==> config.mk <==
export PLATFORM = ihp-sg13g2
export DESIGN_NAME = cnu_min_accumulator
export DESIGN_NICKNAME = d
export VERILOG_FILES = /design/src/rtl/cnu_min_accumulator.sv
export SDC_FILE = /design/constraint.sdc
export NUM_CORES = 1
export LEC_CHECK = 0
export BUFFER_PORTS_ARGS = -buffer_cell sg13g2_buf_2
export CAP_MARGIN = 20
export CORE_ASPECT_RATIO = 0.75
export CORE_UTILIZATION = 27
export DETAILED_ROUTE_END_ITERATION = 16
export SYNTH_ARGS = -nofsm -noshare
export SYNTH_HDL_FRONTEND = slang
export SYNTH_SLANG_ARGS = --single-unit
==> constraint.sdc <==
create_clock -name clk -period 1.3 [get_ports clk]
set_clock_uncertainty 0.1 [all_clocks]
set_input_delay 0.065 -clock clk [delete_from_list [all_inputs] [get_ports clk]]
set_output_delay 0.065 -clock clk [all_outputs]
set_load 0.05 [all_outputs]
==> src/rtl/cnu_min_accumulator.sv <==
// ----------------------------------------------------------------------------
// cnu_min_accumulator
//
// Serial check-node min tracker for a layered min-sum LDPC decoder. One
// sign-magnitude V2C message arrives per beat for a single parity row. The
// block tracks the smallest magnitude (min1), the second smallest (min2), the
// beat position of min1 and the XOR of all sign bits. When the row's last beat
// is accepted the result is registered and held until downstream accepts it.
//
// Optional feature macro: OFFSET_MS_EN
//   defined   -> offset min-sum: out_min1/out_min2 = max(min - OFFSET, 0)
//   undefined -> plain min-sum: raw minima are presented
//
// Ports
//   clk        in   1      rising-edge clock
//   rst_n      in   1      asynchronous active-low reset
//   in_valid   in   1      in_msg/in_last valid
//   in_ready   out  1      accumulator can take a beat (high in ACC)
//   in_msg     in   NOB+1  V2C message: [NOB]=sign, [NOB-1:0]=magnitude
//   in_last    in   1      final message of the row
//   out_valid  out  1      row result valid (high in HOLD)
//   out_ready  in   1      downstream accepts result
//   out_min1   out  NOB    smallest magnitude in row
//   out_min2   out  NOB    second smallest magnitude
//   out_idx    out  IDX_W  0-based beat position of min1
//   out_sign   out  1      XOR of all sign bits of the row
//   out_deg    out  IDX_W  beats received for the row minus 1
//   deg_err    out  1      sticky: a row exceeded DEG_MAX beats
// ----------------------------------------------------------------------------
module cnu_min_accumulator #(
    parameter int NOB     = 4,
    parameter int DEG_MAX = 19,
    parameter int IDX_W   = 5,
    parameter int OFFSET  = 1
) (
    input  logic             clk,
    input  logic             rst_n,
    input  logic             in_valid,
    output logic             in_ready,
    input  logic [NOB:0]     in_msg,
    input  logic             in_last,
    output logic             out_valid,
    input  logic             out_ready,
    output logic [NOB-1:0]   out_min1,
    output logic [NOB-1:0]   out_min2,
    output logic [IDX_W-1:0] out_idx,
    output logic             out_sign,
    output logic [IDX_W-1:0] out_deg,
    output logic             deg_err
);

    typedef enum logic [0:0] {
        ACC  = 1'b0,
        HOLD = 1'b1
    } state_t;

    localparam logic [NOB-1:0]   MAG_ONES = {NOB{1'b1}};
    localparam logic [NOB-1:0]   OFF_MAG  = NOB'(OFFSET);
    localparam logic [IDX_W-1:0] CNT_SAT  = IDX_W'(DEG_MAX - 1);

    // Output-side magnitude shaping, applied while registering the result.
    function automatic logic [NOB-1:0] shape_mag(input logic [NOB-1:0] m);
`ifdef OFFSET_MS_EN
        if (m > OFF_MAG) begin
            shape_mag = m - OFF_MAG;
        end else begin
            shape_mag = {NOB{1'b0}};
        end
`else
        shape_mag = m;
`endif
    endfunction

`ifndef OFFSET_MS_EN
    // The offset value only matters for offset min-sum builds.
    logic [NOB-1:0] unused_offset_s;
    assign unused_offset_s = OFF_MAG;
`endif

    state_t             state_r;
    state_t             state_s;

    logic [NOB-1:0]     min1_r;
    logic [NOB-1:0]     min2_r;
    logic [IDX_W-1:0]   idx_r;
    logic               sign_r;
    logic [IDX_W-1:0]   cnt_r;

    logic [NOB-1:0]     min1_s;
    logic [NOB-1:0]     min2_s;
    logic [IDX_W-1:0]   idx_s;
    logic               sign_s;
    logic [IDX_W-1:0]   cnt_s;

    logic               beat_s;
    logic [NOB-1:0]     mag_s;

    assign in_ready  = (state_r == ACC);
    assign out_valid = (state_r == HOLD);
    assign beat_s    = in_valid & in_ready;
    assign mag_s     = in_msg[NOB-1:0];

    // Working values after folding in the current beat's message.
    always_comb begin
        min1_s = min1_r;
        min2_s = min2_r;
        idx_s  = idx_r;
        if (mag_s < min1_r) begin
            // New strict minimum; the old min1 becomes the runner-up.
            min2_s = min1_r;
            min1_s = mag_s;
            idx_s  = cnt_r;
        end else if (mag_s < min2_r) begin
            // Includes a tie with min1: the earlier beat keeps min1/idx.
            min2_s = mag_s;
        end else begin
            min2_s = min2_r;
        end
        sign_s = sign_r ^ in_msg[NOB];
        // Saturate so idx/out_deg never wrap on over-long rows.
        if (cnt_r == CNT_SAT) begin
            cnt_s = cnt_r;
        end else begin
            cnt_s = cnt_r + {{(IDX_W-1){1'b0}}, 1'b1};
        end
    end

    // Next-state logic for the accumulate/hold handshake.
    always_comb begin
        state_s = state_r;
        case (state_r)
            ACC: begin
                if (beat_s && in_last) begin
                    state_s = HOLD;
                end else begin
                    state_s = ACC;
                end
            end
            HOLD: begin
                if (out_ready) begin
                    state_s = ACC;
                end else begin
                    state_s = HOLD;
                end
            end
            default: state_s = ACC;
        endcase
    end

    // State register.
    always_ff @(posedge clk or negedge rst_n) begin
        if (!rst_n) begin
            state_r <= ACC;
        end else begin
            state_r <= state_s;
        end
    end

    // Working accumulators: load per beat, re-initialise at the end of a row.
    always_ff @(posedge clk or negedge rst_n) begin
        if (!rst_n) begin
            min1_r <= MAG_ONES;
            min2_r <= MAG_ONES;
            idx_r  <= {IDX_W{1'b0}};
            sign_r <= 1'b0;
            cnt_r  <= {IDX_W{1'b0}};
        end else if (beat_s) begin
            if (in_last) begin
                min1_r <= MAG_ONES;
                min2_r <= MAG_ONES;
                idx_r  <= {IDX_W{1'b0}};
                sign_r <= 1'b0;
                cnt_r  <= {IDX_W{1'b0}};
            end else begin
                min1_r <= min1_s;
                min2_r <= min2_s;
                idx_r  <= idx_s;
                sign_r <= sign_s;
                cnt_r  <= cnt_s;
            end
        end
    end

    // Result registers: captured from the updated values on the last beat.
    always_ff @(posedge clk or negedge rst_n) begin
        if (!rst_n) begin
            out_min1 <= {NOB{1'b0}};
            out_min2 <= {NOB{1'b0}};
            out_idx  <= {IDX_W{1'b0}};
            out_sign <= 1'b0;
            out_deg  <= {IDX_W{1'b0}};
        end else if (beat_s && in_last) begin
            out_min1 <= shape_mag(min1_s);
            out_min2 <= shape_mag(min2_s);
            out_idx  <= idx_s;
            out_sign <= sign_s;
            out_deg  <= cnt_r;
        end
    end

    // Sticky over-length flag: a non-final beat at the saturated count means
    // the row is longer than DEG_MAX.
    always_ff @(posedge clk or negedge rst_n) begin
        if (!rst_n) begin
            deg_err <= 1'b0;
        end else if (beat_s && !in_last && (cnt_r == CNT_SAT)) begin
            deg_err <= 1'b1;
        end
    end

endmodule

# Yosys cells after proc, flatten, opt, wreduce, memory -nomap -nowiden
# Cells that the tools add are included.
[op_classes] order_cmp=2 n_eq_ne=2 bitwise=3 addsub=1 muxes=13 n_reduce_logical=5
[op_table] cell="2-to-1 mux 4 bit" n=5
[op_table] cell="2-to-1 mux 5 bit" n=4
[op_table] cell="< comparator 4 bit" n=2
[op_table] cell="adder 5 x 1 -> 5 bit (second input constant)" n=1
[op_table] cell="equality test 5 bit (second input constant)" n=1
[op_table] cell="logical AND 1 bit" n=3
[op_table] cell="2-to-1 mux 1 bit" n=3
[op_table] cell="inequality test 2 bit (second input constant)" n=1
[op_table] cell="case mux 1 bit (2 select lines)" n=1
[op_table] cell="AND reduction 2 bit" n=1
[op_table] cell="bitwise AND 1 bit" n=1
[op_table] cell="zero test 1 bit" n=1
[op_table] cell="NOT 1 bit" n=1
[op_table] cell="XOR 1 bit" n=1
[totals] reg_bits=40 output_inout_bits=22 input_bits=10 elab_cells=38

# Logic depth before layout (Yosys ltp)
# Gate-level depths: netlist of run 1.
[logic_depth] depth_word=5 mapped_depth=8

# Worst setup path after synthesis of run 1
# OpenSTA, ideal clock, no wires.
[synth_timing] kind="flip-flop to flip-flop" startpoint="reg state_r, in the netlist out_valid" endpoint="reg min2_r[3]" arrival_ns=1.210 period_less_slack_ns=1.427 required_ns=1.083 setup_ns=0.117 stages_incl_launch_ff=6 path_slack_ns=-0.127 cell_sequence="dfrbpq_1 > inv_1 > nand2_1 > buf_1 > buf_1 > a21o_1"
[synth_via] elab_chain_len=2
[synth_lines] element="from (decl)" line="80" text="state_t state_r;"
[synth_lines] element="from (signal assigned)" line="155" text="state_r <= state_s;"
[synth_lines] element="NOT 1 bit"
[synth_lines] element="via in_ready" line="39" text="output logic in_ready,"
[synth_lines] element="bitwise AND 1 bit" line="100" text="assign beat_s = in_valid & in_ready;"
[synth_lines] element="to (signal assigned)" line="176" text="min2_r <= min2_s;"
[synth_lines] element="to (decl)" line="84" text="logic [NOB-1:0] min2_r;"
# The timed path passes the listed nets, and every way through them passes these cells.
# A chain may end at the register's enable or synchronous reset.

# Final worst setup path of run 1
[layout_timing] startpoint="reg min1_r[0]" endpoint="reg out_min2[2]"
[layout_via] elab_chain_len=2
[layout_lines] element="from (decl)" line="83" text="logic [NOB-1:0] min1_r;"
[layout_lines] element="from (signal assigned)" line="175" text="min1_r <= min1_s;"
[layout_lines] element="< comparator 4 bit" line="108" text="if (mag_s < min1_r) begin"
[layout_lines] element="2-to-1 mux 4 bit" line="108"
[layout_lines] element="to (signal assigned)" line="188" text="out_min2 <= {NOB{1'b0}};"
[layout_lines] element="to (signal assigned)" line="194" text="out_min2 <= shape_mag(min2_s);"
[layout_lines] element="to (decl)" line="45" text="output logic [NOB-1:0] out_min2,"
# No other way between the ends.

==> impl_metrics.json, run 1 <==
{
  "slew_violations": 0,
  "area_growth_pct": 18.2,
  "hold_viol": 0,
  "ys_types": 28,
  "ys_warn_count": 1,
  "wl_per_cell_um": 25.2,
  "power_density_mw_per_mm2": 886,
  "die_height_um": 139,
  "synth_seq_area_share_pct": 50.7,
  "status": "finished clean",
  "synth.area.top_cells": "dfrbpq_1, o21ai_1, nand2_1, mux2_1, a21oi_1",
  "max_freq_mhz": 809,
  "fin_tns_setup_ns": 0,
  "cp_slowest_cell": "nor4_1",
  "path_cells": "buf_1 -> nor4_1 -> nor4_2 -> nor2_1 -> nor3_1 -> or3_1 -> mux2_1",
  "ys_top_cells_by_count": "dfrbpq_1, nand2_1, o21ai_1, inv_1, a21oi_1",
  "start_util_pct": 27.5,
  "finalSetupViolCount": 0,
  "reg2reg_slack_ns": 0.06,
  "tap_cells": 0,
  "synthCells": 239,
  "endpoint_kind": "flip-flop",
  "layout_setup_ws_ns": 0.0638,
  "grt_pass1_vias": 1980,
  "drive_gt1_share_pct": 18.8,
  "synth.most_common_cell": "dfrbpq_1",
  "antenna_left": 0,
  "synth_ff_type": "dfrbpq_1",
  "cpPeakStageDelay_ns": 0.22,
  "port_buffers": 31,
  "place_congestion": 0.484,
  "totalWireLength_um": 7900,
  "core_region_area_mm2": 0.0141,
  "p_leak_nw": 617,
  "ys_seq_elements": 40,
  "place_ws_ns": 0.0323,
  "worstSetupStartpointType": "flip-flop",
  "dieWidth_um": 173,
  "grt_max_degree": 9,
  "hold_class": "in -> reg",
  "grt_pass1_wl_um": 12400,
  "cts_tree": "built",
  "yosys.area.top_type": "dfrbpq_1",
  "worst-setup-path-type": "reg -> reg",
  "syn_nets": 249,
  "dr_wl_metal3_um": 3810,
  "dieArea_mm2": 0.0240,
  "antenna_found_initial": 0,
  "io-pin-count": 32,
  "metal2_length_um": 3910,
  "cp.required_ns": 1.31,
  "drtPass1Iterations": 4,
  "cts-htree-levels": 3,
  "maxCapViolations": 0,
  "crit_fanout": 4,
  "fp-row-count": 27,
  "period_needed_ns": 1.24,
  "clk_pin_slew_worst_paths_ns": 0.04,
  "rsz0062_at_grt": "false",
  "grt_use_total_pct": 4.54,
  "tightest_slew_ns": 0.232,
  "cts_buffers": 9,
  "synth_top_area_share_pct": 50.7,
  "diodes": 0,
  "peakVddDrop_mv": 9.34,
  "drc": 0,
  "syn-cell-area_mm2": 0.00386,
  "slew_headroom_pct": 90.7,
  "syn_area_per_cell_um2": 16.2,
  "cts_sinks": 40,
  "hpwl_um": 6160,
  "drv_fanout": 0,
  "dr_wl_metal4_um": 156,
  "vias": 1935,
  "nFillCells": 920,
  "nets": 325,
  "clk_path_buf_depth": 2,
  "cp.arrival_ns": 1.25,
  "cts_root_buffer": "buf_4",
  "grt-ovfl-total": 0,
  "drt_iter0_drc": 92,
  "fin_crit_sh_pct": 95.1,
  "vias_per_cell": 6.18,
  "clock_latency_ns": 0.23
}
-- routing by layer --
layer   vias to the layer above  part of all wire [%]  track usage (%)
Metal2                      873                    49             10.4
Metal1                     1010                     -                -
Metal5                        -                  0.30                0
Metal4                        2                   2.0                0
Metal3                       50                    48             8.02
-- critical path, delay by kind of cell, from the launching register on --
kind	cells	cell delay (ns)
simple gates	5	0.61
mux	1	0.12
flops	1	0.19
buf+inv	1	0.10
-- flip-flops by register name, summed over array words and instances (netlist names), 4 cells and up --
name      count
out_min1      4
min2_r        4
out_deg       5
cnt_r         5
out_min2      4
min1_r        4
idx_r         5
out_idx       5
-- per-stage QoR --
stage / util (%) / hold slack, ns / power [mW] / cell area, um^2 / cells
after floorplan: - / 0.0388 / 3.11 / 3870 / 239
after global placement: 30.4 / 0.106 / 3.48 / 4270 / 294
after detailed placement: 30.4 / 0.106 / 3.51 / 4270 / 294
after CTS: 32.0 / 0.0233 / 4.05 / 4500 / 309
after global routing: 32.5 / 0.0504 / 4.24 / 4570 / 313
final: 32.5 / 0.0335 / 4.04 / 4570 / 313
-- layout by cell type, fill, tap and decap left out, types with 2 or more instances in the layout --
cell | synthesis | layout
nand2b_1 | 3 | 3
dlygate4sd3_1 | 0 | 6
mux2_1 | 10 | 10
nand2_2 | 2 | 2
nand2_1 | 35 | 35
and4_1 | 2 | 2
buf_8 | 2 | 2
nor2_1 | 13 | 12
inv_1 | 18 | 17
a22oi_1 | 14 | 14
a21oi_1 | 17 | 17
nand3_1 | 2 | 2
dfrbpq_2 | 0 | 3
or3_1 | 2 | 2
nor3_1 | 11 | 11
nor2b_1 | 4 | 4
nor4_1 | 3 | 2
dfrbpq_1 | 40 | 37
buf_2 | 0 | 36
buf_1 | 9 | 34
o21ai_1 | 34 | 34
a21o_1 | 7 | 7
buf_4 | 2 | 10
-- power breakdown --
group	total (mW)	switching [mW]	internal (mW)
Sequential	2.35	0.193	2.15
Clock	0.516	0.262	0.253
Combinational	1.18	0.754	0.426
Total	4.04	1.21	2.83
-- timing repair --
item / in CTS / in global routing
endpoints found under the hold margin: 7 / 0
setup buffers: 0 / 4
setup endpoints to repair: 0 / 23
hold buffers: 6 / 0
gates resized for setup: 0 / 9
-- cells by family (layout without fill, tap and decap cells) --
kind of cell    after synthesis  in the layout  synth area share, %
simple gates                 84             84                 18.6
compound gates               73             73                 18.6
flops                        40             40                 50.7
buf+inv                      32            106                 7.38
mux                          10             10                 4.70
-- cell type report --
type | count | area (um^2) | share of cell area, %
clock buffer | 9 | 131 | 2.86
inverter | 18 | 103 | 2.26
multi-input combinational | 167 | 1630 | 35.8
sequential | 40 | 1970 | 43.0
timing repair buffer | 79 | 733 | 16.1
-- path summary, 6_finish.rpt --
kind	start	end	depth (start not counted)
setup / recovery	min1_r[0]	out_min2[2]	7
hold / removal	in_msg[2]	min1_r[2]	3
setup reg to reg	min1_r[0]	out_min2[2]	7
hold reg to reg	deg_err	deg_err	1
max in group asynchronous	rst_n	out_idx[0]	3
min in group asynchronous	rst_n	out_deg[0]	2
No activity file was read; power rests on OpenSTA's default activity.
==> run 2, diff against run 1 <==
==> constraint.sdc (replaced) <==
create_clock -name clk -period 1.1 [get_ports clk]
set_clock_uncertainty 0.1 [all_clocks]
set_input_delay 0.055 -clock clk [delete_from_list [all_inputs] [get_ports clk]]
set_output_delay 0.055 -clock clk [all_outputs]
set_load 0.05 [all_outputs]
==> run 2 against run 1 <==
Compared with the run above:
- the run now ends with setup timing unresolved
- sequential power grew 18%
- cell count grew 8.6%
- global-route usage is essentially flat
- hold slack got worse by 0.018 ns
- worst setup slack got worse by 0.20 ns
- combinational power increased by 27%
- critical endpoint is now idx_r[2]
- largest power group unchanged
- highest routed layer is now Metal4
==> impl_metrics.json, run 2 (synthesized netlist as in run 1, its figures left out) <==
{
  "status": "complete, but fails checks",
  "violations": "setup timing",
  "clk_pin_slew_worst_paths_ns": 0.04,
  "port_buffers": 31,
  "metal2_length_um": 3980,
  "multi_input_area_mm2": 0.00173,
  "tap_cells": 0,
  "dp_cells": 317,
  "fin_tns_setup_ns": -2.42,
  "min_to": "min1_r[1]",
  "reg2reg_slack_ns": -0.13,
  "r2r-end": "idx_r[2]",
  "post_dp_cell_area_mm2": 0.00448,
  "worst-setup-path-type": "reg -> reg",
  "power.share.clock_pct": 13.9,
  "critical_path.startpoint": "min1_r[0]",
  "grt_use_total_pct": 4.56,
  "dr_wl_metal3_um": 3770,
  "drv_fanout": 0,
  "area_growth_pct": 27.9,
  "cts_sinks": 40,
  "cts_tree": "built",
  "peakVddDrop_mv": 17.9,
  "grt_pass1_vias": 2062,
  "min_path_cells": 3,
  "fp-row-count": 27,
  "tightest_slew_ns": 0.207,
  "cts_root_buffer": "buf_4",
  "core_region_area_mm2": 0.0141,
  "rsz0062_at_grt": "true",
  "grt_pass1_wl_um": 12600,
  "place_ws_ns": -0.154,
  "io-pin-count": 32,
  "hold_class": "in -> reg",
  "final_core_util_pct": 35.1,
  "grt-ovfl-total": 0,
  "p_leak_nw": 593,
  "p_sw_mw": 1.48,
  "dr_wl_metal4_um": 193,
  "cts-htree-levels": 3,
  "dieWidth_um": 173,
  "mostFrequentLayoutCells": "buf_1, buf_2, dfrbpq_1",
  "slew_violations": 0,
  "vias": 2061,
  "switching_share_pct": 29.8,
  "place_congestion": 0.461,
  "drtPass1Iterations": 4,
  "start_util_pct": 27.5,
  "hpwl_um": 6010,
  "antenna_found_initial": 0,
  "ff2ff_path_depth": 8,
  "grt_max_degree": 9,
  "nFillCells": 934,
  "period_needed_ns": 1.23,
  "comb_power_share_pct": 30.2,
  "maxCapViolations": 0,
  "cp.arrival_ns": 1.23,
  "die_height_um": 139,
  "power_density_mw_per_mm2": 1010,
  "power.internal_mw": 3.49,
  "worstReg2RegStart": "min1_r[0]",
  "max_freq_mhz": 811,
  "min_from": "in_msg[1]",
  "worstSetupStartpointType": "flip-flop",
  "cp.required_ns": 1.10,
  "endpoint_kind": "flip-flop",
  "drt_iter0_drc": 150,
  "stdcell_count": 340,
  "antenna_left": 0,
  "totalWireLength_um": 7940,
  "clk_path_buf_depth": 2,
  "cts_buffers": 9,
  "wl_per_cell_um": 23.3,
  "finalSetupViolCount": 24,
  "nets": 346,
  "drive_gt1_share_pct": 25.3,
  "diodes": 0,
  "dieArea_mm2": 0.0240,
  "seqPwrFrac_pct": 55.9,
  "final_common_cell": "buf_1",
  "seqCellArea_mm2": 0.00197,
  "drc": 0,
  "fin_crit_sh_pct": 112,
  "clock_latency_ns": 0.23,
  "stdcell_area_mm2": 0.00494,
  "crit_fanout": 5,
  "vias_per_cell": 6.06,
  "slew_headroom_pct": 91.8,
  "hold_viol": 0,
  "layout_setup_ws_ns": -0.133
}
run 2: cell count changes in the layout (fill, tap and decap cells not counted), sizes merged:
cell         delta
buf            +29
dlygate4sd3     -2
run 2: layout make-up:
cell class,instances,share of cell area [%]
Inverter,18,2.09
Timing Repair Buffer,100,19.5
Sequential cell,40,39.8
Multi-Input combinational cell,167,35.1
Clock buffer,15,3.53
run 2: what timing repair did:
| item | in CTS | in global routing |
|---|---|---|
| setup buffers | 3 | 3 |
| pin swaps | 14 | 14 |
| hold buffers | 4 | 0 |
| endpoints found under the hold margin | 5 | 0 |
| gates resized for setup | 21 | 11 |
| endpoints found under the setup margin | 24 | 24 |
run 2: critical path, cell delays in order (launching register included):
cell	delay [ns]
dfrbpq_2	0.20
o21ai_1	0.10
o21ai_1	0.09
o21ai_1	0.11
buf_2	0.11
buf_1	0.07
and3_2	0.17
a22oi_1	0.08
o21ai_1	0.09
run 2: per-layer routing:
metal	part of all wire [%]	global-route usage, %
Metal3	47	7.79
Metal4	2.4	0
Metal5	0	0
Metal2	50	10.8
run 2: worst max-delay path by stage:
stage,endpoint,slack (ns),depth (start not counted)
finish,idx_r[2],-0.13,8
global route,idx_r[4],-0.24,8
CTS,out_idx[1],-0.12,7
detailed placement,idx_r[3],-0.15,7
global placement,idx_r[2],-0.12,7
floorplan,out_min1[2],-0.11,7
run 2: power groups by stage:
stage          Sequential (mW)  Clock [mW]  Combinational [mW]
3_3_place_gp              2.79           0                1.37
2_1_floorplan             3.12           0               0.572
3_5_place_dp              2.79           0                1.39
4_1_cts                   2.78       0.709                1.46
6_report                  2.78       0.691                1.50
5_1_grt                   2.83       0.767                1.63
run 2: metrics by stage:
stage	total power [mW]	hold WS, ns
after floorplan	3.69	0.0288
after global placement	4.16	0.101
after detailed placement	4.18	0.104
after CTS	4.95	0.0112
after global routing	5.23	0.0114
final	4.97	0.0157
==> run 3, diff against run 2 <==
--- a/config.mk
+++ b/config.mk
@@ -10,6 +10,7 @@
 export CORE_ASPECT_RATIO = 0.75
 export CORE_UTILIZATION = 27
 export DETAILED_ROUTE_END_ITERATION = 16
+export REMOVE_ABC_BUFFERS = 1
 export SYNTH_ARGS = -nofsm -noshare
 export SYNTH_HDL_FRONTEND = slang
 export SYNTH_SLANG_ARGS = --single-unit
==> run 3 against run 2 <==
Compared with the run above:
- the flow still finishes with violations (setup timing)
- utilization down 1.4 points
- power is 3.7% lower
- register-to-register slack is essentially flat
- critical path depth is the same
- fmax fell by 0.28%
- sequential share of layout area rose by 1.5 points
- sequential power fell by 1%
- hold slack better by 0.024 ns
- via count down 2.6%
- count of clock-buffer cells in the layout is 6 lower
- die area is the same
- critical endpoint is now min1_r[2]
- largest power group unchanged
==> impl_metrics.json, run 3 (synthesized netlist as in run 1, its figures left out) <==
{
  "tap_cells": 0,
  "worstReg2RegStart": "min1_r[0]",
  "rsz0062_at_grt": "true",
  "start_util_pct": 27.5,
  "period_needed_ns": 1.24,
  "power.total_mw": 4.79,
  "hold_ws_ns": 0.0395,
  "maxCapViolations": 0,
  "cp.arrival_ns": 1.25,
  "endpoint_kind": "flip-flop",
  "reg2reg_slack_ns": -0.14,
  "ff2ff_path_depth": 8,
  "layout_setup_ws_ns": -0.136,
  "clk_path_buf_depth": 2,
  "io-pin-count": 32,
  "crit_fanout": 4,
  "antenna_found_initial": 0,
  "vias_per_cell": 6.01,
  "grt_use_metal2_pct": 9.31,
  "hold_class": "in -> reg",
  "cts_buffers": 9,
  "grt_max_degree": 9,
  "hpwl_um": 5950,
  "grt_pass1_vias": 2150,
  "final_common_cell": "buf_1",
  "fp-row-count": 27,
  "fin_crit_sh_pct": 112,
  "grt-ovfl-total": 0,
  "nets": 346,
  "min_from": "in_msg[1]",
  "drc": 0,
  "final_core_util_pct": 33.8,
  "clk_pin_slew_worst_paths_ns": 0.04,
  "gr-usage-metal4_pct": 0,
  "worstSetupStartpointType": "flip-flop",
  "mostFrequentLayoutCells": "buf_1, buf_2, dfrbpq_1",
  "drive_gt1_share_pct": 19.8,
  "dieWidth_um": 173,
  "antenna_left": 0,
  "drt_iter0_drc": 85,
  "status": "complete, but fails checks",
  "grt-busiest-layer": "Metal2",
  "nFillCells": 932,
  "place_ws_ns": -0.164,
  "grt_pass1_wl_um": 12300,
  "post_dp_cell_area_mm2": 0.00444,
  "p_leak_nw": 602,
  "wl_per_cell_um": 23.2,
  "peakVddDrop_mv": 10.4,
  "grt_use_total_pct": 4.40,
  "finalSetupViolCount": 24,
  "area_growth_pct": 22.9,
  "min_path_cells": 3,
  "vias": 2008,
  "worst-setup-path-type": "reg -> reg",
  "max_freq_mhz": 809,
  "stdcell_count": 334,
  "drv_fanout": 0,
  "diodes": 0,
  "cts-htree-levels": 3,
  "hold_viol": 0,
  "drtPass1Iterations": 4,
  "core_region_area_mm2": 0.0141,
  "multi_input_area_mm2": 0.00168,
  "fin_tns_setup_ns": -2.35,
  "use_metal3_pct": 8.33,
  "port_buffers": 31,
  "cts_tree": "built",
  "cts_root_buffer": "buf_4",
  "clock_latency_ns": 0.23,
  "place_congestion": 0.489,
  "min_to": "min1_r[1]",
  "stdcell_area_mm2": 0.00475,
  "slew_headroom_pct": 91.2,
  "r2r-end": "min1_r[2]",
  "power_density_mw_per_mm2": 1010,
  "dp_cells": 316,
  "slew_violations": 0,
  "die_height_um": 139,
  "cp.required_ns": 1.11,
  "seqCellArea_mm2": 0.00196,
  "dieArea_mm2": 0.0240,
  "tightest_slew_ns": 0.222,
  "cts_sinks": 40,
  "totalWireLength_um": 7770,
  "violations": "setup timing"
}
## run 3: timing repair
item | CTS | global route
hold endpoints to repair | 5 | 0
pin swaps | 12 | 8
resized for setup | 7 | 5
setup buffers | 2 | 3
endpoints found under the setup margin | 24 | 27
hold buffers | 5 | 0
## run 3: worst max path at each step
stage | startpoint | slack (ns) | end | depth (start not counted)
after floorplan | out_valid | -0.43 | out_min1[3] | 4
after global placement | min1_r[0] | -0.09 | idx_r[4] | 7
after detailed placement | min1_r[0] | -0.16 | idx_r[4] | 7
after CTS | min1_r[0] | -0.13 | idx_r[0] | 7
after global routing | min1_r[0] | -0.23 | idx_r[0] | 7
final | min1_r[0] | -0.14 | min1_r[2] | 8
## run 3: power breakdown
group / internal, mW / switching (mW) / total (mW)
Combinational: 0.511 / 0.918 / 1.43
Clock: 0.300 / 0.319 / 0.619
Sequential: 2.54 / 0.194 / 2.74
## run 3: layout make-up
| type | count | area share, % |
|---|---|---|
| timing repair buffer | 100 | 18.5 |
| inverter | 18 | 2.06 |
| multi-input combinational | 167 | 35.4 |
| clock buffer | 9 | 2.75 |
| sequential | 40 | 41.3 |
## run 3: worst max-delay path: stages, from the launching register on
cell      delay (ns)
dfrbpq_2        0.20
o21ai_1         0.09
o21ai_1         0.08
o21ai_1         0.17
buf_1           0.12
buf_1           0.07
a21oi_1         0.10
o21ai_1         0.12
o21ai_1         0.07
## run 3: metal layers
metal | vias up | wire length, um
Metal1 | 1050 | -
Metal2 | 920 | 3570
Metal3 | 38 | 4060
Metal4 | 0 | 136
Metal5 | - | 0
